`config.mk`:
```
export PLATFORM = asap7
export DESIGN_NAME = mem_store_buffer_flat
export DESIGN_NICKNAME = d
export VERILOG_FILES = /design/src/rtl/mem_store_buffer_if.sv /design/src/rtl/mem_store_buffer.sv /design/src/flat_wrapper.sv
export SDC_FILE = /design/constraint.sdc
export NUM_CORES = 1
export LEC_CHECK = 0
export BUFFER_PORTS_ARGS = -buffer_cell BUFx2_ASAP7_75t_R
export CORE_AREA = 1 1 34.2 34.4
export CORNER = WC
export CTS_CLUSTER_SIZE = 16
export DETAILED_ROUTE_END_ITERATION = 10
export DIE_AREA = 0 0 35.2 35.4
export HOLD_SLACK_MARGIN = 15.0
export PLACE_DENSITY = 0.58
export SLEW_MARGIN = 15
export SYNTH_ARGS = -nofsm -noshare
export SYNTH_HDL_FRONTEND = slang
export SYNTH_SLANG_ARGS = --single-unit
```
`constraint.sdc`:
```
# times in ps, capacitances in fF
create_clock -name clk -period 907 [get_ports clk]
set_input_delay 181.4 -clock clk [delete_from_list [all_inputs] [get_ports clk]]
set_output_delay 181.4 -clock clk [all_outputs]
set_load 1 [all_outputs]
```
`src/rtl/mem_store_buffer_if.sv`:
```
// Bundle of MEM-stage store/load signals and data-memory port for the store buffer.
// The slave modport is the buffer; the master modport is the pipeline and memory side.
interface mem_store_buffer_if;
   logic        st_valid;
   logic [31:0] st_pc;
   logic [31:0] st_addr;
   logic [31:0] st_data;
   logic        stall;
   logic        ld_valid;
   logic [31:0] ld_addr;
   logic [31:0] ld_data;
   logic        dm_we;
   logic [31:0] dm_pc;
   logic [31:0] dm_addr;
   logic [31:0] dm_din;
   logic [31:0] dm_dout;
   logic        empty;
   logic [4:0]  count;

   modport master (
      output st_valid, st_pc, st_addr, st_data, ld_valid, ld_addr, dm_dout,
      input  stall, ld_data, dm_we, dm_pc, dm_addr, dm_din, empty, count
   );

   modport slave (
      input  st_valid, st_pc, st_addr, st_data, ld_valid, ld_addr, dm_dout,
      output stall, ld_data, dm_we, dm_pc, dm_addr, dm_din, empty, count
   );
endinterface

```
`src/rtl/mem_store_buffer.sv`:
```
// In-order store buffer between MEM and data memory: drains one store per idle
// memory cycle and forwards the youngest matching store to word loads.
module mem_store_buffer #(
   parameter int DEPTH = 4
) (
   input logic              clk,
   input logic              reset,
   mem_store_buffer_if.slave bus
);
   localparam int PW = $clog2(DEPTH);
   typedef logic [PW-1:0] ptr_t;

   logic [31:0] pc_q   [DEPTH];
   logic [31:0] addr_q [DEPTH];
   logic [31:0] data_q [DEPTH];

   ptr_t        head_q, head_d;
   ptr_t        tail_q, tail_d;
   logic [4:0]  count_q, count_d;

   logic        full;
   logic        enq;
   logic        deq;
   logic        fwd_hit;
   logic [31:0] fwd_data;
   ptr_t        idx;

   assign full = (count_q == 5'(DEPTH));
   // A full buffer rejects the store even if the head drains this cycle.
   assign enq  = !reset && bus.st_valid && !full;
   assign deq  = !reset && (count_q != 5'd0) && !bus.ld_valid;

   assign bus.stall   = !reset && bus.st_valid && full;
   assign bus.dm_we   = deq;
   assign bus.dm_pc   = pc_q[head_q];
   assign bus.dm_din  = data_q[head_q];
   assign bus.dm_addr = bus.ld_valid        ? bus.ld_addr :
                        (count_q != 5'd0)   ? addr_q[head_q] : 32'd0;
   assign bus.empty   = (count_q == 5'd0);
   assign bus.count   = count_q;
   assign bus.ld_data = (!reset && fwd_hit) ? fwd_data : bus.dm_dout;

   // Walk oldest to youngest so the last match wins.
   always_comb begin
      fwd_hit  = 1'b0;
      fwd_data = 32'd0;
      idx      = '0;
      for (int k = 0; k < DEPTH; k++) begin
         idx = head_q + ptr_t'(k);
         if ((5'(k) < count_q) && (addr_q[idx][13:2] == bus.ld_addr[13:2])) begin
            fwd_hit  = 1'b1;
            fwd_data = data_q[idx];
         end
      end
   end

   always_comb begin
      head_d  = head_q;
      tail_d  = tail_q;
      count_d = count_q;
      if (deq) head_d = head_q + ptr_t'(1);
      if (enq) tail_d = tail_q + ptr_t'(1);
      unique case ({enq, deq})
         2'b10:   count_d = count_q + 5'd1;
         2'b01:   count_d = count_q - 5'd1;
         default: count_d = count_q;
      endcase
   end

   always_ff @(posedge clk) begin
      if (reset) begin
         head_q  <= '0;
         tail_q  <= '0;
         count_q <= 5'd0;
      end else begin
         head_q  <= head_d;
         tail_q  <= tail_d;
         count_q <= count_d;
      end
   end

   always_ff @(posedge clk) begin
      if (enq) begin
         pc_q[tail_q]   <= bus.st_pc;
         addr_q[tail_q] <= bus.st_addr;
         data_q[tail_q] <= bus.st_data;
      end
   end
endmodule
```
`src/flat_wrapper.sv`:
```
// flat-port wrapper written by rule: the top's interface ports become plain ports
module mem_store_buffer_flat 
#(
   parameter int DEPTH = 4
)
  (clk, reset, bus_st_valid, bus_st_pc, bus_st_addr, bus_st_data, bus_ld_valid, bus_ld_addr, bus_dm_dout, bus_stall, bus_ld_data, bus_dm_we, bus_dm_pc, bus_dm_addr, bus_dm_din, bus_empty, bus_count);
  mem_store_buffer_if bus_i ();
  input logic clk;
  input logic reset;
  input wire logic [$bits(bus_i.st_valid)-1:0] bus_st_valid;
  input wire logic [$bits(bus_i.st_pc)-1:0] bus_st_pc;
  input wire logic [$bits(bus_i.st_addr)-1:0] bus_st_addr;
  input wire logic [$bits(bus_i.st_data)-1:0] bus_st_data;
  input wire logic [$bits(bus_i.ld_valid)-1:0] bus_ld_valid;
  input wire logic [$bits(bus_i.ld_addr)-1:0] bus_ld_addr;
  input wire logic [$bits(bus_i.dm_dout)-1:0] bus_dm_dout;
  output wire logic [$bits(bus_i.stall)-1:0] bus_stall;
  output wire logic [$bits(bus_i.ld_data)-1:0] bus_ld_data;
  output wire logic [$bits(bus_i.dm_we)-1:0] bus_dm_we;
  output wire logic [$bits(bus_i.dm_pc)-1:0] bus_dm_pc;
  output wire logic [$bits(bus_i.dm_addr)-1:0] bus_dm_addr;
  output wire logic [$bits(bus_i.dm_din)-1:0] bus_dm_din;
  output wire logic [$bits(bus_i.empty)-1:0] bus_empty;
  output wire logic [$bits(bus_i.count)-1:0] bus_count;
  assign bus_i.st_valid = bus_st_valid;
  assign bus_i.st_pc = bus_st_pc;
  assign bus_i.st_addr = bus_st_addr;
  assign bus_i.st_data = bus_st_data;
  assign bus_i.ld_valid = bus_ld_valid;
  assign bus_i.ld_addr = bus_ld_addr;
  assign bus_i.dm_dout = bus_dm_dout;
  assign bus_stall = bus_i.stall;
  assign bus_ld_data = bus_i.ld_data;
  assign bus_dm_we = bus_i.dm_we;
  assign bus_dm_pc = bus_i.dm_pc;
  assign bus_dm_addr = bus_i.dm_addr;
  assign bus_dm_din = bus_i.dm_din;
  assign bus_empty = bus_i.empty;
  assign bus_count = bus_i.count;
  mem_store_buffer #(.DEPTH(DEPTH)) u_core (.clk(clk), .reset(reset), .bus(bus_i));
endmodule
```
### Yosys cells after proc, flatten, opt, wreduce, memory -nomap -nowiden

Memory sizes are Yosys's and may differ from the RTL's. A register that Yosys moved wholly into a read port is not among the register bits.
Index checks and enable logic that the tools add are counted.

| word-level totals | value |
|---|---|
| memories | 3 |
| input bits | 164 |
| register bits | 9 |
| bits in writable memories | 384 |

| operators by class | value |
|---|---|
| equality and inequality tests | 7 |
| multiplexer cells | 20 |
| add/subtract/negate cells | 6 |
| $lt $le $gt $ge | 4 |
| reductions and logical operators | 16 |

Memory list:

| name | words | width | rd ports | clocked after Yosys merged registers in | wr ports | line | RTL |
|---|---|---|---|---|---|---|---|
| u_core.addr_q | 4 | 32 | 4 | 1 | 1 | mem_store_buffer.sv:14 | `logic [31:0] addr_q [DEPTH];` |
| u_core.data_q | 4 | 32 | 4 | 1 | 1 | mem_store_buffer.sv:15 | `logic [31:0] data_q [DEPTH];` |
| u_core.pc_q | 4 | 32 | 1 | 1 | 1 | mem_store_buffer.sv:13 | `logic [31:0] pc_q [DEPTH];` |

Operators with widths:

| operator | count |
|---|---|
| two-way mux 32 bit | 7 |
| == test 12 bit | 4 |
| two-way mux 2 bit | 6 |
| logical AND 1 bit | 10 |
| < comparator 1 x 5 -> 1 bit (first input constant) | 2 |
| < comparator 2 x 5 -> 1 bit (first input constant) | 2 |
| case mux 5 bit (2 select lines) | 1 |
| two-way mux 1 bit | 6 |
| adder 5 x 1 -> 5 bit (second input constant) | 1 |
| == test 5 x 3 -> 1 bit (second input constant) | 1 |
| zero test 5 bit | 1 |
| nonzero test 5 bit | 1 |
| subtractor 5 x 1 -> 5 bit (second input constant) | 1 |
| adder 2 x 1 -> 2 bit (second input constant) | 2 |
| adder 2 bit (second input constant) | 2 |
| zero test 1 bit | 3 |
| == test 2 x 1 -> 1 bit (second input constant) | 1 |
| == test 2 bit (second input constant) | 1 |
| nonzero test 2 bit | 1 |

### Depth between registers and ports, before layout

Gate-level depths: netlist of the first run.
An unclocked memory read counts as a cell.

| logic depth | value |
|---|---|
| word-level depth | 9 |
| mapped depth | 14 |
| mapped depth without buffers | 9 |

### Worst setup path after synthesis of the first run

Ideal clock, no wire load.

| timing | value |
|---|---|
| path kind | in2out |
| start point | input port bus_ld_addr[7] |
| end point | output port bus_ld_data[0] |
| required time | 725.6 ps |
| cell stages on the path | 12 |
| arrival | 700.0 ps |
| path slack | 25.6 ps |
| path through | BUFx2 -> INVx1 -> AND2x2 -> AO32x1 -> OR4x1 -> OR3x1 -> OR3x1 -> OA211x2 -> BUFx6f -> BUFx6f -> OAI21x1 -> AND3x2 |

| on the way | value |
|---|---|
| word-level cells in the longest chain between the ends | 8 |
| elaborated cells on any way between the ends | 18 |
| classes of those cells | eq/ne (4); mux (9); reduce/logical (5) |

RTL lines:

| item | line | RTL |
|---|---|---|
| start, declared | flat_wrapper.sv:15 | `input wire logic [$bits(bus_i.ld_addr)-1:0] bus_ld_addr;` |
| == test 12 bit | mem_store_buffer.sv:50 | `if ((5'(k) < count_q) && (addr_q[idx][13:2] == bus.ld_addr[13:2])) begin` |
| logical AND 1 bit | mem_store_buffer.sv:50 |  |
| two-way mux 1 bit (4 in a row) | mem_store_buffer.sv:50 |  |
| logical AND 1 bit | mem_store_buffer.sv:41 | `assign bus.ld_data = (!reset && fwd_hit) ? fwd_data : bus.dm_dout;` |
| two-way mux 32 bit (*) | mem_store_buffer.sv:41 |  |
| end, declared | flat_wrapper.sv:18 | `output wire logic [$bits(bus_i.ld_data)-1:0] bus_ld_data;` |

Every way passes the cells marked *; elsewhere a longest branch is shown, timed or not.

### Worst setup path after layout of the first run

| timing | value |
|---|---|
| start point | register u_core.head_q[0] |
| end point | output port bus_ld_data[3] |

| on the way | value |
|---|---|
| word-level cells in the longest chain between the ends | 9 |
| elaborated cells on any way between the ends | 19 |
| classes of those cells | add/sub (3); eq/ne (3); mux (7); reduce/logical (4); memory (2) |

RTL lines:

| item | line | RTL |
|---|---|---|
| start, declared | mem_store_buffer.sv:17 | `ptr_t head_q, head_d;` |
| start signal, assigned | mem_store_buffer.sv:72 | `head_q <= '0;` |
| start signal, assigned | mem_store_buffer.sv:76 | `head_q <= head_d;` |
| adder 2 x 1 -> 2 bit | mem_store_buffer.sv:49 | `idx = head_q + ptr_t'(k);` |
| memory read (4 x 32 bit) | - |  |
| == test 12 bit | mem_store_buffer.sv:50 |  |
| logical AND 1 bit | mem_store_buffer.sv:50 |  |
| two-way mux 1 bit (3 in a row) | mem_store_buffer.sv:50 |  |
| logical AND 1 bit | mem_store_buffer.sv:41 |  |
| two-way mux 32 bit (*) | mem_store_buffer.sv:41 |  |

Marked as above.

==> results.sh, run 1 <==
export IMPL_status="finished with violations"
export IMPL_violations="negative setup slack"
export IMPL_grt_overflow=0
export IMPL_nets=3659
export IMPL_critPathMaxStageDelay_ps=114
export IMPL_worst_slew_pin_slew_ps=314
export IMPL_critPathMaxFanout=85
export IMPL_syn_inst=3249
export IMPL_nFillCells=5569
export IMPL_ys_flop_type="DFFHQNx1"
export IMPL_drt_first_pass_iters=4
export IMPL_fmax_ghz=0.939
export IMPL_arrival_ps=884
export IMPL_min_to="u_core.addr_q[2][9]$_DFFE_PP_"
export IMPL_core_um2=1100
export IMPL_areaGrowthSynthToFinish_pct=11.2
export IMPL_peakVddDrop_mv=1.66
export IMPL_r2r_end="u_core.pc_q[2][31]$_DFFE_PP_"
export IMPL_holdBufCountCts=0
export IMPL_drive_gt1_frac=0.338
export IMPL_ys_top_cells_by_area="DFFHQNx1 (30%), AO21x1 (14%), NOR2x1 (11%)"
export IMPL_setup_violations=46
export IMPL_hp_start="bus_st_addr[9]"
export IMPL_grt_max_degree=86
export IMPL_fin_ws_ps=-159
export IMPL_worstSkewPairLatency_ps=151
export IMPL_syn_area_um2=382
export IMPL_period_share=1.17
export IMPL_cp_top_family="buffers and inverters"
export IMPL_r2r_start="u_core.bus.count[2]$_SDFFE_PP0P_"
export IMPL_skew_ps=17.7
export IMPL_hold_class="in -> reg"
export IMPL_cp_required_ps=726
export IMPL_holdPathStages=2
export IMPL_num_antenna_cells=0
export IMPL_clockRootBuffer="BUFx8"
export IMPL_synth_yosys_seq_area_share=0.301
export IMPL_drtIter0Drc=670
export IMPL_dieArea_um2=1250
export IMPL_h_tree_depth=1
export IMPL_worst_path_most_repeated_cell="BUFx6f"
export IMPL_synth_nets=3413
export IMPL_swShare=0.364
export IMPL_power_leakage_uw=5.21
export IMPL_hold_slack_ps=66.5
export IMPL_p_per_area_nw_per_um2=5740
export IMPL_cts_clk_slew_worst_paths_ps=22
export IMPL_io_pins=300
export IMPL_startpoint="u_core.head_q[0]$_SDFFE_PP0P_"
export IMPL_gp_congestion=0.598
export IMPL_finalHoldViolCount=0
export IMPL_clockPowerShare=0.137
export IMPL_synthArstFlopShare=0
export IMPL_dieWidth_um=35.2
export IMPL_rows=123
export IMPL_end_kind="primary output"
export IMPL_crit_chain="BUFx6f > BUFx12f > BUFx5 > BUFx6f > AND2x2 > AO21x1 > OA21x2 > OA33x2 > OA31x2 > OAI21x1 > AND3x2 > BUFx3"
export IMPL_synth_distinct_cells=43
export IMPL_utilization=0.386
export IMPL_dr_total_vias=28800
export IMPL_drv_cap=0
export IMPL_ys_ff_latch=395
export IMPL_p_seq_frac=0.347
export IMPL_fin_cells=3815
export IMPL_crit_slowest_cell="DFFHQNx3"
export IMPL_grt_pass1_vias=25500
export IMPL_cts_sinks=395
export IMPL_yosysMostFrequentCell="AO21x1"
export IMPL_grt_setup_unrepaired="true"
export IMPL_ys_warn_count=1
export IMPL_synthTopCellsByCount="AO21x1 (596), NOR2x1 (468), DFFHQNx1 (395)"
export IMPL_place_inst=3745
export IMPL_ant_nets=0
export IMPL_cts_buffer_depth=3
export IMPL_initial_core_util=0.347
export IMPL_internal_power_uw=1550
export IMPL_r2r_slack_ps=308
export IMPL_multiInputGateArea_um2=235
export IMPL_reg2reg_depth=8
export IMPL_worstSetupPathType="reg -> out"
export IMPL_grt_use_total=0.0921
export IMPL_finalCriticalPeriod_ps=1066
export IMPL_wl_mm=10.0
export IMPL_cts_buffers=29
export IMPL_combinationalPowerShare=0.516
export IMPL_viasPerCell=7.55
export IMPL_regArea_um2=115
export IMPL_slew_headroom=0.0185
export IMPL_drc=0
export IMPL_synth_top_area_share=0.301
export IMPL_wl_per_cell_um=2.62
export IMPL_port_buffers=299
export IMPL_dp_hpwl_mm=7.08
export IMPL_setup_tns_ps=-4911
export IMPL_die_h_um=35.4
export IMPL_crit_path_start_kind="flip-flop"
export IMPL_yosys_area_top_type="DFFHQNx1"
export IMPL_maxSlewViolCount=0
export IMPL_switchingPower_uw=887
export IMPL_synth_area_per_cell_um2=0.118
export IMPL_cp_buffers_inverters=5
export IMPL_grt_first_pass_wirelength_mm=14.7
export IMPL_cts_tree="done"
-- logic make-up after synthesis --
family / Yosys count / share of synthesized area
simple gates: 1080 / 0.254
xor+xnor: 46 / 0.0194
buf+inv: 521 / 0.0848
flops: 395 / 0.301
compound gates: 1207 / 0.341
-- power by group through the flow --
stage / registers [uW] / clock network, uW / logic (uW)
after floorplan: 838 / 0 / 1020
after global placement: 860 / 0 / 1220
after detailed placement: 859 / 0 / 1220
after CTS: 847 / 342 / 1250
after global routing: 859 / 355 / 1320
final: 847 / 335 / 1260
-- what timing repair did --
action | CTS | global route
gates cloned | 3 | 6
endpoints found under the setup margin | 54 | 54
pin swaps | 11 | 22
resized for setup | 60 | 38
setup buffers | 11 | 7
-- how the worst max path moves through the flow --
stage | endpoint | slack (ps) | cells after the start
after floorplan | bus_ld_data[0] | 26 | 12
after global placement | bus_ld_data[23] | -19 | 14
after detailed placement | bus_ld_data[23] | -20 | 14
after CTS | bus_ld_data[1] | -161 | 14
after global routing | bus_ld_data[23] | -181 | 14
final | bus_ld_data[3] | -159 | 12
-- state kept, by name, indices dropped and copies added (netlist names), named ones only --
name and count:
u_core.addr_q 128, u_core.bus.count 5, u_core.data_q 128, u_core.head_q 2, u_core.pc_q 128, u_core.tail_q 2
-- cells in the final DEF, fill, tap and decap left out, types with 14 or more instances in the layout --
master / instances
BUFx12f: 17
OA21x2: 117
AND3x1: 22
XNOR2x2: 40
AO22x1: 41
OA31x2: 32
OA33x2: 31
AND3x2: 32
NOR2x1: 467
BUFx5: 14
AND2x2: 99
AOI21x1: 55
OR2x2: 98
AOI211x1: 38
BUFx2: 380
DFFHQNx1: 391
OA211x2: 163
BUFx6f: 32
OR3x1: 52
OAI21x1: 104
BUFx3: 55
INVx1: 232
BUFx16f: 27
AO21x1: 594
NAND2x1: 258
-- per-layer routing --
layer / global-route usage / routed length (um) / vias up
M1: - / - / 11500
M2: 0.228 / 4260 / 15700
M3: 0.175 / 4520 / 1285
M4: 0.0266 / 867 / 227
M5: 0.0210 / 356 / 2
M6: 0 / 0 / 2
M7: 0 / 2 / -
-- layout make-up --
| cell class | count | area share |
|---|---|---|
| clock buffer | 40 | 0.0237 |
| inverter | 236 | 0.0251 |
| timing repair buffer | 499 | 0.104 |
| sequential | 395 | 0.271 |
| clock inverter | 3 | 0.00144 |
| timing repair inverter | 1 | 0.000275 |
| multi-input combinational | 2333 | 0.553 |
| tap | 308 | 0.0211 |
-- stage by stage --
| stage | setup WS, ps | area (um^2) | power (uW) |
|---|---|---|---|
| 2_1_floorplan | 25.6 | 382 | 1850 |
| 3_3_place_gp | -19.0 | 408 | 2080 |
| 3_5_place_dp | -20.0 | 408 | 2080 |
| 4_1_cts | -161 | 422 | 2440 |
| 5_1_grt | -181 | 425 | 2540 |
| 6_report | -159 | 425 | 2440 |
Power figures use the tool's default switching activity.
==> run 2, diff against run 1 <==
--- a/config.mk
+++ b/config.mk
@@ -11,8 +11,9 @@
 export CTS_CLUSTER_SIZE = 16
 export DETAILED_ROUTE_END_ITERATION = 10
 export DIE_AREA = 0 0 35.2 35.4
-export HOLD_SLACK_MARGIN = 15.0
+export HOLD_SLACK_MARGIN = 12.0
 export PLACE_DENSITY = 0.58
+export SETUP_SLACK_MARGIN = 20.0
 export SLEW_MARGIN = 15
 export SYNTH_ARGS = -nofsm -noshare
 export SYNTH_HDL_FRONTEND = slang
==> run 2 against run 1 <==
Net effect:
- the flow finishes with violations (max-slew violations, negative setup slack)
- core utilization hardly changed
- cell count hardly changed
- worst hold slack worse by 0.27 ps
- clock power hardly changed
- non-clock buffer count is 1 higher
- sequential power hardly changed
- fmax is 0.17% lower
- via count is 0.30% higher
- largest cell class unchanged
- largest power group unchanged
- highest routed layer is now M5
==> results.sh, run 2 (synthesized netlist as in run 1, its figures left out) <==
export IMPL_place_inst=3745
export IMPL_drtIter0Drc=685
export IMPL_drv_cap=0
export IMPL_wl_mm=10.0
export IMPL_layout_common_cells="AO21x1 (594), NOR2x1 (467), DFFHQNx1 (391)"
export IMPL_fin_cells=3816
export IMPL_regArea_um2=115
export IMPL_clockRootBuffer="BUFx8"
export IMPL_hp_start="bus_st_addr[9]"
export IMPL_fin_ws_ps=-160
export IMPL_crit_path_start_kind="flip-flop"
export IMPL_arrival_ps=886
export IMPL_port_buffers=299
export IMPL_min_to="u_core.addr_q[3][9]$_DFFE_PP_"
export IMPL_drt_first_pass_iters=4
export IMPL_critPathMaxFanout=85
export IMPL_grt_first_pass_wirelength_mm=14.7
export IMPL_grt_overflow=0
export IMPL_dieWidth_um=35.2
export IMPL_r2r_start="u_core.bus.count[2]$_SDFFE_PP0P_"
export IMPL_combinationalPowerShare=0.516
export IMPL_hold_class="in -> reg"
export IMPL_dp_hpwl_mm=7.08
export IMPL_end_kind="primary output"
export IMPL_dr_total_vias=28900
export IMPL_final_common_cell="AO21x1"
export IMPL_worst_slew_pin_slew_ps=328
export IMPL_rows=123
export IMPL_reg2reg_depth=8
export IMPL_violations="max-slew violations, negative setup slack"
export IMPL_ant_nets=0
export IMPL_skew_ps=17.1
export IMPL_switchingPower_uw=889
export IMPL_r2r_slack_ps=309
export IMPL_utilization=0.386
export IMPL_cts_clk_slew_worst_paths_ps=22
export IMPL_grt_max_degree=86
export IMPL_swShare=0.364
export IMPL_status="finished with violations"
export IMPL_holdBufCountCts=0
export IMPL_worstSetupPathType="reg -> out"
export IMPL_multiInputGateArea_um2=235
export IMPL_worstSkewPairLatency_ps=151
export IMPL_internal_power_uw=1550
export IMPL_cts_tree="done"
export IMPL_grt_setup_unrepaired="true"
export IMPL_h_tree_depth=1
export IMPL_wl_per_cell_um=2.63
export IMPL_biggestRegsByFlops="u_core.addr_q x128, u_core.data_q x128, u_core.pc_q x128"
export IMPL_finalCriticalPeriod_ps=1067
export IMPL_grt_use_total=0.0921
export IMPL_core_um2=1100
export IMPL_grt_pass1_vias=25500
export IMPL_setup_violations=32
export IMPL_dieArea_um2=1250
export IMPL_num_antenna_cells=0
export IMPL_nets=3660
export IMPL_power_leakage_uw=5.23
export IMPL_cp_required_ps=726
export IMPL_cts_buffers=29
export IMPL_holdPathStages=2
export IMPL_drive_gt1_frac=0.338
export IMPL_nFillCells=5566
export IMPL_initial_core_util=0.347
export IMPL_cts_buffer_depth=3
export IMPL_p_seq_frac=0.347
export IMPL_viasPerCell=7.57
export IMPL_drc=0
export IMPL_gp_congestion=0.598
export IMPL_peakVddDrop_mv=1.67
export IMPL_place_worst_setup_slack_ps=-20.0
export IMPL_finalHoldViolCount=0
export IMPL_areaGrowthSynthToFinish_pct=11.3
export IMPL_cts_sinks=395
export IMPL_io_pins=300
export IMPL_period_share=1.18
export IMPL_r2r_end="u_core.pc_q[2][31]$_DFFE_PP_"
export IMPL_maxSlewViolCount=5
export IMPL_slew_headroom=-0.0253
export IMPL_die_h_um=35.4
export IMPL_p_per_area_nw_per_um2=5740
export IMPL_fmax_ghz=0.937
export IMPL_finalPower_uw=2440
export IMPL_clockPowerShare=0.137
-- run 2: cell count changes in the layout (fill, tap and decap cells not counted), sizes merged --
cell  delta
BUF      +1
-- run 2: how the worst max path moves through the flow --
stage                                              from         endpoint  slack, ps
after global placement                   bus_ld_addr[4]  bus_ld_data[23]        -19
after floorplan                          bus_ld_addr[7]   bus_ld_data[0]         26
after global routing      u_core.head_q[0]$_SDFFE_PP0P_  bus_ld_data[23]       -181
final                     u_core.head_q[0]$_SDFFE_PP0P_   bus_ld_data[3]       -160
after detailed placement                 bus_ld_addr[4]  bus_ld_data[23]        -20
after CTS                 u_core.head_q[0]$_SDFFE_PP0P_   bus_ld_data[1]       -161
-- run 2: per-layer routing --
metal / GRT usage / vias up / routed length [um]
M1: - / 11500 / -
M2: 0.228 / 15800 / 4270
M3: 0.175 / 1304 / 4530
M4: 0.0266 / 229 / 867
M5: 0.0210 / 0 / 355
M6: 0 / 0 / 0
M7: 0 / - / 0
-- run 2: critical path, stage by stage (launching register included) --
cell	delay (ps)
DFFHQNx3	114
BUFx6f	43
BUFx12f	31
BUFx5	57
BUFx6f	68
AND2x2	74
AO21x1	42
OA21x2	43
OA33x2	57
OA31x2	45
OAI21x1	21
AND3x2	46
BUFx3	26
-- run 2: through the flow --
stage / setup TNS [ps] / instance area, um^2 / hold slack [ps]
floorplan: 0 / 382 / 103
global placement: -286 / 408 / 105
detailed placement: -342 / 408 / 105
CTS: -4951 / 422 / 52.2
global route: -5589 / 425 / 55.5
finish: -4863 / 425 / 66.3
-- run 2: power by group through the flow --
stage	sequential [uW]	clock (uW)	combinational, uW
floorplan	838	0	1020
global placement	860	0	1220
detailed placement	859	0	1220
CTS	847	342	1250
global route	859	355	1320
finish	847	335	1260
-- run 2: area by class of cell --
class	count	share of cell area
flip-flops and latches	395	0.271
inverters	236	0.0250
repair buffers	500	0.105
repair inverters	1	0.000274
clock inverters	3	0.00144
multi-input cells	2333	0.552
well taps	308	0.0211
clock buffers	40	0.0237
-- run 2: timing repair --
item | CTS | global route
resized for setup | 62 | 43
setup buffers | 11 | 7
pin swaps | 11 | 22
endpoints found under the hold margin | 0 | 0
gates cloned | 3 | 7
endpoints found under the setup margin | 70 | 54
==> run 3, diff against run 2 <==
--- a/config.mk
+++ b/config.mk
@@ -6,14 +6,16 @@
 export NUM_CORES = 1
 export LEC_CHECK = 0
 export BUFFER_PORTS_ARGS = -buffer_cell BUFx2_ASAP7_75t_R
-export CORE_AREA = 1 1 34.2 34.4
+export CORE_AREA = 1 1 26.4 26.6
 export CORNER = WC
 export CTS_CLUSTER_SIZE = 16
 export DETAILED_ROUTE_END_ITERATION = 10
-export DIE_AREA = 0 0 35.2 35.4
+export DIE_AREA = 0 0 27.4 27.6
 export HOLD_SLACK_MARGIN = 12.0
-export PLACE_DENSITY = 0.58
+export PLACE_DENSITY = 0.86
+export REMOVE_ABC_BUFFERS = 1
 export SETUP_SLACK_MARGIN = 20.0
+export SKIP_LAST_GASP = 1
 export SLEW_MARGIN = 15
 export SYNTH_ARGS = -nofsm -noshare
 export SYNTH_HDL_FRONTEND = slang
==> run 3 against run 2 <==
Net effect:
- the run ends with negative setup slack unresolved
- cell count is 3.0% lower
- power decreased by 2.4%
- sequential power is essentially flat
- register-to-register slack improved by 18 ps
- critical path depth is 2 higher
- global-route usage up 4.0 points
- flip-flop and latch count is the same
- setup slack gained 4.5 ps
- sequential share of layout area up 0.57 points
- critical path type unchanged
- largest power group unchanged
- highest routed layer unchanged
==> results.sh, run 3 (synthesized netlist as in run 1, its figures left out) <==
export IMPL_drt_first_pass_iters=4
export IMPL_violations="negative setup slack"
export IMPL_final_area_um2=417
export IMPL_final_common_cell="AO21x1"
export IMPL_areaGrowthSynthToFinish_pct=9.00
export IMPL_io_pins=300
export IMPL_initial_core_util=0.595
export IMPL_worst_slew_pin_slew_ps=269
export IMPL_cts_sinks=395
export IMPL_status="finished with violations"
export IMPL_nets=3619
export IMPL_setup_tns_ps=-4677
export IMPL_m3_length_mm=4.08
export IMPL_wl_mm=8.60
export IMPL_hold_class="in -> reg"
export IMPL_dp_hpwl_mm=6.03
export IMPL_grt_overflow=0
export IMPL_drv_cap=0
export IMPL_grt_max_degree=93
export IMPL_fmax_ghz=0.941
export IMPL_place_worst_setup_slack_ps=-5.03
export IMPL_num_antenna_cells=0
export IMPL_grt_use_total=0.132
export IMPL_ant_nets=0
export IMPL_nFillCells=3399
export IMPL_cts_buffers=28
export IMPL_grt_setup_unrepaired="true"
export IMPL_finalHoldViolCount=0
export IMPL_layout_common_cells="AO21x1 (596), NOR2x1 (468), BUFx2 (393)"
export IMPL_highest_layer="M5"
export IMPL_finalCriticalPeriod_ps=1063
export IMPL_viasPerCell=7.84
export IMPL_biggestRegsByFlops="u_core.addr_q x128, u_core.data_q x128, u_core.pc_q x128"
export IMPL_grt_pass1_vias=26200
export IMPL_power_leakage_uw=5.03
export IMPL_setup_violations=32
export IMPL_p_per_area_nw_per_um2=5720
export IMPL_fin_ws_ps=-156
export IMPL_core_um2=643
export IMPL_regArea_um2=115
export IMPL_critPathMaxFanout=16
export IMPL_cts_clk_slew_worst_paths_ps=22
export IMPL_arrival_ps=882
export IMPL_dieArea_um2=756
export IMPL_gp_congestion=0.612
export IMPL_grt_first_pass_wirelength_mm=13.3
export IMPL_wl_per_cell_um=2.32
export IMPL_slew_headroom=0.160
export IMPL_maxSlewViolCount=0
export IMPL_route_m4_wl_mm=1.16
export IMPL_cp_required_ps=726
export IMPL_skew_ps=18.2
export IMPL_dieWidth_um=27.4
export IMPL_crit_path_start_kind="flip-flop"
export IMPL_multiInputGateArea_um2=235
export IMPL_clockRootBuffer="BUFx8"
export IMPL_end_kind="primary output"
export IMPL_drtIter0Drc=694
export IMPL_port_buffers=299
export IMPL_drc=0
export IMPL_cts_tree="done"
export IMPL_cts_buffer_depth=3
export IMPL_h_tree_depth=1
export IMPL_dr_total_vias=29000
export IMPL_worstSetupPathType="reg -> out"
export IMPL_period_share=1.17
export IMPL_drive_gt1_frac=0.328
export IMPL_place_area_um2=403
export IMPL_rows=94
export IMPL_routedLengthm2_mm=3.10
export IMPL_worstSkewPairLatency_ps=144
export IMPL_die_h_um=27.6
export IMPL_peakVddDrop_mv=2.30
## run 3: changes by cell type in the layout (fill, tap and decap cells not counted), sizes merged
cell	previous run	this run
BUF	540	502
INV	239	235
## run 3: worst paths after layout
kind | depth (start not counted) | from | endpoint | slack [ps]
hold reg to reg | 2 | u_core.pc_q[2][19]$_DFFE_PP_ | u_core.pc_q[2][19]$_DFFE_PP_ | 106
hold / removal | 2 | bus_st_addr[30] | u_core.addr_q[1][30]$_DFFE_PP_ | 74
setup / recovery | 14 | u_core.head_q[0]$_SDFFE_PP0P_ | bus_ld_data[15] | -156
setup reg to reg | 8 | u_core.bus.count[2]$_SDFFE_PP0P_ | u_core.data_q[3][4]$_DFFE_PP_ | 326
## run 3: report_power, final
part           internal, uW  switching, uW  leakage, uW
clock                   177            142        0.209
combinational           650            563         3.57
sequential              687            160         1.25
## run 3: final cells by class
class,instances,share of cell area
well taps,236,0.0165
clock buffers,41,0.0238
repair buffers,461,0.0937
multi-input cells,2333,0.563
inverters,236,0.0258
flip-flops and latches,395,0.277
## run 3: timing repair
action | 4_1_cts | 5_1_grt
hold buffers | 0 | 0
setup buffers | 1 | 6
hold endpoints to repair | 0 | 0
setup endpoints to repair | 63 | 63
gates cloned | 3 | 2
pin swaps | 4 | 1
resized for setup | 14 | 22
## run 3: critical path, stage by stage (launching register included)
cell,delay (ps)
DFFHQNx3,122
BUFx12f,43
BUFx6f,39
NAND2x1,21
OA211x2,42
AO21x1,26
XNOR2x2,56
OR5x1,77
BUFx10,49
OR3x2,78
BUFx10,48
AOI211x1,37
OAI21x1,24
AND3x2,28
BUFx2,28
## run 3: layer usage
metal  global-route usage  vias up
M1                      -    11500
M2                  0.310    15400
M3                  0.266     1920
M4                 0.0382      232
M5                 0.0259        0
M6                      0        0
M7                      0        -
## run 3: metrics by stage
step | util | hold slack [ps] | power [uW] | cells
finish | 0.648 | 73.7 | 2380 | 3702
global route | 0.648 | 68.1 | 2460 | 3702
CTS | 0.645 | 68.5 | 2370 | 3692
detailed placement | 0.628 | 105 | 2050 | 3647
global placement | 0.628 | 105 | 2040 | 3647
floorplan | - | 103 | 1930 | 2964
